File: config.mk
export PLATFORM = asap7
export DESIGN_NAME = uart_core
export DESIGN_NICKNAME = d
export VERILOG_FILES = /design/src/rtl/uart_core_pkg.sv /design/src/rtl/uart_baud_gen.sv /design/src/rtl/uart_core.sv
export SDC_FILE = /design/constraint.sdc
export NUM_CORES = 1
export LEC_CHECK = 0
export BUFFER_PORTS_ARGS = -buffer_cell BUFx2_ASAP7_75t_R
export CAP_MARGIN = 20
export CORE_ASPECT_RATIO = 1.25
export CORE_MARGIN = 1
export CORE_UTILIZATION = 60
export CORNER = WC
export DETAILED_ROUTE_END_ITERATION = 10
export HOLD_SLACK_MARGIN = 12.0
export PLACE_DENSITY = 0.88
export SETUP_SLACK_MARGIN = 10.0
export SYNTH_ARGS = -nofsm -noshare
export SYNTH_HDL_FRONTEND = slang
export SYNTH_SLANG_ARGS = --single-unit
export TNS_END_PERCENT = 30
File: constraint.sdc
# times in ps, capacitances in fF
create_clock -name clk -period 590 [get_ports clk]
set_clock_uncertainty 10 [all_clocks]
set_input_delay 29.5 -clock clk [delete_from_list [all_inputs] [get_ports clk]]
set_output_delay 29.5 -clock clk [all_outputs]
set_load 5 [all_outputs]
File: src/rtl/uart_core_pkg.sv
// Shared definitions for uart_core: FSM state encoding and oversampling constants.
// Used by both the TX and RX state machines.
package uart_core_pkg;

  localparam int OVERSAMPLE = 16;
  localparam int MID_SAMPLE = 7;
  localparam int NB_TICK    = $clog2(OVERSAMPLE);

  localparam logic [NB_TICK-1:0] TICK_LAST = NB_TICK'(OVERSAMPLE - 1);
  localparam logic [NB_TICK-1:0] TICK_MID  = NB_TICK'(MID_SAMPLE);

  typedef enum logic [2:0] {
    ST_IDLE   = 3'd0,
    ST_START  = 3'd1,
    ST_DATA   = 3'd2,
    ST_PARITY = 3'd3,
    ST_STOP   = 3'd4
  } uart_state_t;

endpackage

File: src/rtl/uart_baud_gen.sv
// Free-running 16x oversample tick generator shared by the TX and RX paths.
// The counter runs 0..BAUD_DIV-1 and o_tick is high for the cycle it wraps.
module uart_baud_gen #(
  parameter int BAUD_DIV    = 54,
  parameter int NB_BAUD_CNT = 8
) (
  input  logic clk,
  input  logic i_rst,
  output logic o_tick
);

  localparam logic [NB_BAUD_CNT-1:0] CNT_LAST = NB_BAUD_CNT'(BAUD_DIV - 1);

  logic [NB_BAUD_CNT-1:0] cnt;

  always_ff @(posedge clk or posedge i_rst) begin
    if (i_rst) begin
      cnt <= '0;
    end else if (cnt == CNT_LAST) begin
      cnt <= '0;
    end else begin
      cnt <= cnt + NB_BAUD_CNT'(1);
    end
  end

  assign o_tick = (cnt == CNT_LAST);

endmodule

File: src/rtl/uart_core.sv
// UART transmitter/receiver with a shared baud tick, 8N1 framing by default.
// Define UART_PARITY_EN to add an even-parity bit in both directions.
module uart_core
  import uart_core_pkg::*;
#(
  parameter int NB_UART_DATA = 8,
  parameter int BAUD_DIV     = 54,
  parameter int NB_BAUD_CNT  = 8
) (
  input  logic                    clk,
  input  logic                    i_rst,
  input  logic                    i_wr,
  input  logic [NB_UART_DATA-1:0] i_wdata,
  input  logic                    i_tx_start,
  input  logic                    i_rd,
  input  logic                    i_rx,
  output logic                    o_tx,
  output logic                    o_tx_done,
  output logic                    o_tx_busy,
  output logic [NB_UART_DATA-1:0] o_rx_data,
  output logic                    o_rx_done,
  output logic                    o_rx_overrun
);

  localparam int NB_IDX = (NB_UART_DATA > 1) ? $clog2(NB_UART_DATA) : 1;
  localparam logic [NB_IDX-1:0] IDX_LAST = NB_IDX'(NB_UART_DATA - 1);

  // Handshakes are single-cycle strobes sampled on clk: i_wr loads the holding
  // register, i_tx_start is accepted only while o_tx_busy=0 (the frame takes
  // the same-cycle i_wdata if i_wr is also high), and i_rd acknowledges the
  // level o_rx_done, which a byte completing in that same cycle overrides.

  logic tick;

  uart_baud_gen #(
    .BAUD_DIV    (BAUD_DIV),
    .NB_BAUD_CNT (NB_BAUD_CNT)
  ) u_baud_gen (
    .clk    (clk),
    .i_rst  (i_rst),
    .o_tick (tick)
  );

  uart_state_t               tx_state;
  logic [NB_TICK-1:0]        tx_tick_cnt;
  logic [NB_IDX-1:0]         tx_bit_idx;
  logic [NB_UART_DATA-1:0]   tx_hold;
  logic [NB_UART_DATA-1:0]   tx_shreg;
  logic [NB_UART_DATA-1:0]   tx_load;
`ifdef UART_PARITY_EN
  logic                      tx_par;
`endif

  assign tx_load = i_wr ? i_wdata : tx_hold;

  always_ff @(posedge clk or posedge i_rst) begin
    if (i_rst) begin
      tx_state    <= ST_IDLE;
      tx_tick_cnt <= '0;
      tx_bit_idx  <= '0;
      tx_hold     <= '0;
      tx_shreg    <= '0;
`ifdef UART_PARITY_EN
      tx_par      <= 1'b0;
`endif
      o_tx        <= 1'b1;
      o_tx_done   <= 1'b0;
      o_tx_busy   <= 1'b0;
    end else begin
      o_tx_done <= 1'b0;
      if (i_wr) tx_hold <= i_wdata;
      case (tx_state)
        ST_IDLE: begin
          if (i_tx_start) begin
            tx_state    <= ST_START;
            tx_shreg    <= tx_load;
`ifdef UART_PARITY_EN
            tx_par      <= ^tx_load;
`endif
            tx_tick_cnt <= '0;
            tx_bit_idx  <= '0;
            o_tx        <= 1'b0;
            o_tx_busy   <= 1'b1;
          end
        end
        default: begin
          if (tick) begin
            if (tx_tick_cnt != TICK_LAST) begin
              tx_tick_cnt <= tx_tick_cnt + NB_TICK'(1);
            end else begin
              tx_tick_cnt <= '0;
              case (tx_state)
                ST_START: begin
                  tx_state <= ST_DATA;
                  o_tx     <= tx_shreg[0];
                  tx_shreg <= tx_shreg >> 1;
                end
                ST_DATA: begin
                  if (tx_bit_idx != IDX_LAST) begin
                    tx_bit_idx <= tx_bit_idx + NB_IDX'(1);
                    o_tx       <= tx_shreg[0];
                    tx_shreg   <= tx_shreg >> 1;
                  end else begin
`ifdef UART_PARITY_EN
                    tx_state <= ST_PARITY;
                    o_tx     <= tx_par;
`else
                    tx_state <= ST_STOP;
                    o_tx     <= 1'b1;
`endif
                  end
                end
                ST_PARITY: begin
                  tx_state <= ST_STOP;
                  o_tx     <= 1'b1;
                end
                default: begin
                  tx_state  <= ST_IDLE;
                  o_tx      <= 1'b1;
                  o_tx_done <= 1'b1;
                  o_tx_busy <= 1'b0;
                end
              endcase
            end
          end
        end
      endcase
    end
  end

  logic rx_meta, rx_sync, rx_sync_d, rx_fall;

  always_ff @(posedge clk or posedge i_rst) begin
    if (i_rst) begin
      rx_meta   <= 1'b1;
      rx_sync   <= 1'b1;
      rx_sync_d <= 1'b1;
    end else begin
      rx_meta   <= i_rx;
      rx_sync   <= rx_meta;
      rx_sync_d <= rx_sync;
    end
  end

  assign rx_fall = rx_sync_d & ~rx_sync;

  uart_state_t               rx_state;
  logic [NB_TICK-1:0]        rx_tick_cnt;
  logic [NB_IDX-1:0]         rx_bit_idx;
  logic [NB_UART_DATA-1:0]   rx_shreg;
`ifdef UART_PARITY_EN
  logic                      rx_par_ok;
`endif

  always_ff @(posedge clk or posedge i_rst) begin
    if (i_rst) begin
      rx_state     <= ST_IDLE;
      rx_tick_cnt  <= '0;
      rx_bit_idx   <= '0;
      rx_shreg     <= '0;
`ifdef UART_PARITY_EN
      rx_par_ok    <= 1'b0;
`endif
      o_rx_data    <= '0;
      o_rx_done    <= 1'b0;
      o_rx_overrun <= 1'b0;
    end else begin
      if (i_rd) o_rx_done <= 1'b0;
      case (rx_state)
        ST_IDLE: begin
          if (rx_fall) begin
            rx_state    <= ST_START;
            rx_tick_cnt <= '0;
          end
        end
        ST_START: begin
          // Mid-start sample; a high line here means the edge was noise.
          if (tick) begin
            if (rx_tick_cnt == TICK_MID) begin
              rx_tick_cnt <= '0;
              rx_bit_idx  <= '0;
              rx_state    <= rx_sync ? ST_IDLE : ST_DATA;
            end else begin
              rx_tick_cnt <= rx_tick_cnt + NB_TICK'(1);
            end
          end
        end
        default: begin
          if (tick) begin
            if (rx_tick_cnt != TICK_LAST) begin
              rx_tick_cnt <= rx_tick_cnt + NB_TICK'(1);
            end else begin
              rx_tick_cnt <= '0;
              case (rx_state)
                ST_DATA: begin
                  rx_shreg <= {rx_sync, rx_shreg[NB_UART_DATA-1:1]};
                  if (rx_bit_idx != IDX_LAST) begin
                    rx_bit_idx <= rx_bit_idx + NB_IDX'(1);
                  end else begin
`ifdef UART_PARITY_EN
                    rx_state <= ST_PARITY;
`else
                    rx_state <= ST_STOP;
`endif
                  end
                end
                ST_PARITY: begin
`ifdef UART_PARITY_EN
                  rx_par_ok <= (rx_sync == ^rx_shreg);
`endif
                  rx_state  <= ST_STOP;
                end
                default: begin
                  rx_state <= ST_IDLE;
`ifdef UART_PARITY_EN
                  if (rx_sync && rx_par_ok) begin
`else
                  if (rx_sync) begin
`endif
                    o_rx_data <= rx_shreg;
                    o_rx_done <= 1'b1;
                    if (o_rx_done && !i_rd) o_rx_overrun <= 1'b1;
                  end
                end
              endcase
            end
          end
        end
      endcase
    end
  end

endmodule

==> Word level (Yosys, flattened, before mapping) <==
Cells that the tools add are included.
Widths: inputs -> output; s select.
{ "classes": {"addsub": 5, "eq_ne": 23, "n_mux": 67, "n_bitwise": 6, "reduce_logical": 26} }
{ "op_table": {"columns": ["op", "count"], "rows": [
  ["$mux 3", 23],
  ["$mux 8", 7],
  ["$mux 4", 9],
  ["$mux 1", 20],
  ["$pmux 3 s2", 3],
  ["$reduce_and 6->1", 3],
  ["$pmux 8 s2", 1],
  ["$reduce_and 5->1", 3],
  ["$eq 3x2->1 const B", 4],
  ["$reduce_and 4->1", 3],
  ["$reduce_bool 2->1", 6],
  ["$pmux 3 s3", 1],
  ["$add 4x1->4 const B", 2],
  ["$add 8x1->8 const B", 1],
  ["$eq 8x6->1 const B", 1],
  ["$ne 2x2->1 const B", 4],
  ["$ne 4x4->1 const B", 2],
  ["$pmux 4 s2", 1],
  ["$add 3x1->3 const B", 2],
  ["$eq 3x1->1 const B", 2],
  ["$logic_not 3->1", 2],
  ["$ne 2x1->1 const B", 3],
  ["$ne 3x2->1 const B", 2],
  ["$ne 3x3->1 const B", 2],
  ["14 further kinds", 20]
]} }
{ "totals": {"reg_bits": 68, "in_bits": 14, "output_inout_bits": 13, "word_cells": 146} }

==> Depth between registers and ports, before layout <==
{ "depth": {"word_depth": 6, "depth_mapped": 8, "mapped_depth_nobuf": 5} }

==> Modules after synthesis <==
Synthesis repeated with hierarchy kept, for this count alone.
{ "unflattened": {"cells_unflattened": 321, "hier_area_um2": 48.347} }
{ "by_module_without_submodules": {"columns": ["module", "n_inst", "cells_each", "area_each_um2", "seq_area_each_um2"], "rows": [
  ["uart_core", 1, 289, 42.967, 22.745],
  ["uart_baud_gen", 1, 32, 5.380, 3.033]
]} }

==> Least setup slack after synthesis <==
No wires, ideal clock.
{ "synth_timing": {"kind": "reg-to-reg", "start": "register rx_tick_cnt[1]", "end": "register o_rx_overrun", "setup_time_ps": 37.9, "t_arrival_ps": 406.3, "required_ps": 542.1, "setup_slack_ps": 135.8, "stages_incl_launch_ff": 8, "n_path_buf": 2, "cell_sequence": "DFFASRHQNx1 OR3x1 BUFx6f OR2x2 OR5x1 BUFx6f OR3x1 NAND2x1"} }
{ "synth_between": {"elab_chain_len": 3} }
{ "synth_lines": {"columns": ["element", "line_no", "text"], "rows": [
  ["start: declaration", "uart_core.sv:148", "logic [NB_TICK-1:0] rx_tick_cnt;"],
  ["start signal: assignment", "uart_core.sv:184", "rx_tick_cnt <= rx_tick_cnt + NB_TICK'(1);"],
  ["start signal: assignment", "uart_core.sv:191", "rx_tick_cnt <= rx_tick_cnt + NB_TICK'(1);"],
  ["$ne 4x4->1", "uart_core.sv:190", "if (rx_tick_cnt != TICK_LAST) begin"],
  ["$not 1->1 (no line)", null, null],
  ["$reduce_and 6->1 (no line)", null, null],
  ["end signal: assignment", "uart_core.sv:166", "o_rx_overrun <= 1'b0;"],
  ["end signal: assignment", "uart_core.sv:222", "if (o_rx_done && !i_rd) o_rx_overrun <= 1'b1;"],
  ["end: declaration", "uart_core.sv:22", "output logic o_rx_overrun"]
]} }
Every way passes these cells.
A chain may end at the register's enable or synchronous reset.

==> Worst setup path after layout <==
{ "layout_timing": {"start": "register u_baud_gen.cnt[1]", "end": "register tx_shreg[5]"} }
{ "layout_between": {"elab_chain_len": 3} }
{ "layout_lines": {"columns": ["element", "line_no", "text"], "rows": [
  ["start: declaration", "uart_baud_gen.sv:14", "logic [NB_BAUD_CNT-1:0] cnt;"],
  ["start signal: assignment", "uart_baud_gen.sv:22", "cnt <= cnt + NB_BAUD_CNT'(1);"],
  ["$eq 8x6->1", "uart_baud_gen.sv:26", "assign o_tick = (cnt == CNT_LAST);"],
  ["$reduce_bool 2->1 (no line)", null, null],
  ["$reduce_and 5->1 (no line)", null, null],
  ["end signal: assignment", "uart_core.sv:76", "tx_shreg <= tx_load;"],
  ["end signal: assignment", "uart_core.sv:96", "tx_shreg <= tx_shreg >> 1;"],
  ["end signal: assignment", "uart_core.sv:102", "tx_shreg <= tx_shreg >> 1;"],
  ["end: declaration", "uart_core.sv:48", "logic [NB_UART_DATA-1:0] tx_shreg;"]
]} }
Every way passes these cells.

==> reports/qor.csv <==
metric,value,unit
path_clk_slew,47,ps
drt-initial-drc-count,76,
numCtsBuffers,9,
hp-class,in2reg,
synth_warnings,1,
netlist_top_cells_count,"DFFASRHQNx1 (68), INVx1 (49), NOR2x1 (26)",
cts.path.max_buffers,2,
grt_max_degree,23,
worstMarginPinSlew,152,ps
place_area,56.0,um^2
vdd_ir_drop_max,1.03,mV
power_per_cell_area,2990,mW/mm^2
r2r-end,tx_shreg[5],
grt_overflow,0,
yosysSeqAreaShare,0.511,
start_util,0.619,
cp-start-kind,register,
dp.cells,482,
synthDistinctLibCells,31,
synth_top_cell_by_area,DFFASRHQNx1,
min_period_over_period,0.865,
drt-total-wl,870,um
relSlewSlack,0.523,
wl_per_cell,1.61,um
synth_cells,333,
rows,37,
grt_pass1_vias,3283,
setup.worst_path.class,reg2reg,
dr_total_vias,3504,
whs,21.2,ps
portBuffers,26,
hold_start,i_rx,
fin_crit,510,ps
yosysMostFrequentCell,DFFASRHQNx1,
stdcell_area,60.6,um^2
critPathMaxFanout,11,
crit_path_end_kind,register,
syn2layout_area_growth,20.1,%
async_flop_share,1.00,
critical_path_arrival,570,ps
finalSetupViolCount,0,
track_usage,0.0922,
vias_per_cell,6.48,
clk_latency,97,ps
drv_slew,0,
core_area,81.5,um^2
place.gp.congestion,0.548,
die_w,10.2,um
setup_tns,0,ps
ys_top_cells_by_area,"DFFASRHQNx1 (51%), AOI21x1 (4.9%), NOR2x1 (4.5%)",
cts-root-buf,BUFx2,
reg2reg_from,u_baud_gen.cnt[1],
status,completed,
fmax,1.96,GHz
ctsResizeCount,0,
cts.sinks,68,
instances_no_fill,541,
dieArea,125,um^2
p_leak,609,nW
min_path_cells,5,
antenna_left,0,
syn_avg_cell_area,0.152,um^2
whs_endpoint,rx_meta,
rsz0062_at_grt,no,
r2r_slack,80,ps
io_pins,27,
multi_input_area,20.8,um^2
cp_data_required_time,650,ps
reg2regPathDepth,5,
die_h,12.3,um
hpwl,580,um
drive_gt1_frac,0.304,
synth-seq-cells,68,
num_antenna_cells,0,
dr.pass1.iters,3,
drc,0,
hold_buffers,42,
hold_viol_final,0,
maxCapViolations,0,
wl_m2,306,um
cts_setup_buffers,0,
dr_wl_m4,82,um
yosysTopAreaCellShare,0.511,
num-nets-final,476,
cts_tree,done,
netlist_area,50.5,um^2
nFillCells,380,
seqCellArea,25.8,um^2
finalPower,0.181,mW
ys.flop_type,DFFASRHQNx1,
grt_pass1_wl,1.50,mm
wl_m3,455,um
htree_levels,3,
## through the flow
stage,worst slack (ps),utilization
6_report,79.9,0.744
5_1_grt,65.4,0.744
4_1_cts,84.1,0.743
3_5_place_dp,91.6,0.688
3_3_place_gp,102,0.688
2_1_floorplan,126,-
## metal layers
layer / up-vias / global-route usage / share of wire
M4: 21 / 0.0211 / 0.094
M7: - / 0 / 0
M2: 1926 / 0.207 / 0.35
M1: 1315 / - / -
M5: 0 / 0.0347 / 0.029
M3: 242 / 0.190 / 0.52
M6: 0 / 0 / 0
## cell type report
cell class,instances,share of cell area
clock buffer,13,0.0195
clock inverter,3,0.00385
inverter,49,0.0359
multi-input combinational,194,0.343
sequential,68,0.425
tap,74,0.0356
tie,68,0.0491
timing repair buffer,72,0.0873
## cell families (layout without fill, tap and decap cells)
family / Yosys count / after routing / share of synthesized area
AO/OA/AOI/OAI: 79 / 79 / 0.189
XOR/XNOR: 4 / 4 / 0.0127
buffers and inverters: 70 / 137 / 0.0760
flip-flops: 68 / 68 / 0.511
other: 1 / 68 / 0.000867
AND/OR/NAND/NOR: 111 / 111 / 0.211
## cell usage in the layout (no fill, tap or decap)
cell type    netlist  routed
OR4x2              6       6
BUFx10             0       1
OA21x2             6       6
AOI211x1           7       7
NOR2x1            26      26
AND4x1             6       6
TIEHIx1            1      68
XNOR2x2            4       4
BUFx8              0       1
AO221x1            2       2
AND2x2            20      20
AND5x2             1       1
INVx4              0       1
AO21x1            18      18
AOI21x1           21      21
OA31x2             2       2
AO22x2             7       7
OA211x2            3       3
OR4x1              7       7
AND5x1             2       2
NAND2x1            8       8
OAI21x1           10      10
DFFASRHQNx1       68      68
INVx1             49      48
AO22x1             3       3
OR5x2              1       1
OR5x1              4       4
BUFx5              0       1
OR3x1             17      17
BUFx2             18      82
AND3x1             8       8
NOR3x1             2       2
INVx3              0       3
OR2x2              3       3
## report_power, final
group | internal (mW) | switching [mW] | leakage, nW
Combinational | 0.0140 | 0.0224 | 441
Clock | 0.0263 | 0.0367 | 21.5
Sequential | 0.0755 | 0.00553 | 147
Total | 0.116 | 0.0647 | 609
## critical path, stage by stage, from the launching register on
cell,delay [ps]
DFFASRHQNx1,115
INVx1,27
OR4x2,88
OR4x1,96
NAND2x1,88
AO22x2,60
## registers in the layout (all words and copies together), names as in the netlist, 4 cells and up
signal          cells
o_rx_data           8
rx_shreg            8
tx_hold             8
tx_shreg            8
u_baud_gen.cnt      8
rx_tick_cnt         4
tx_tick_cnt         4
## how the worst max path moves through the flow
stage,to,cells past startpoint,slack [ps],startpoint
finish,tx_shreg[5],5,80,u_baud_gen.cnt[1]
global route,tx_shreg[6],5,65,u_baud_gen.cnt[3]
CTS,tx_shreg[6],5,84,u_baud_gen.cnt[1]
detailed placement,tx_shreg[5],4,92,u_baud_gen.cnt[0]
global placement,tx_shreg[0],5,102,u_baud_gen.cnt[1]
floorplan,o_tx,1,126,i_rst
No activity file was read; power rests on OpenSTA's default activity.
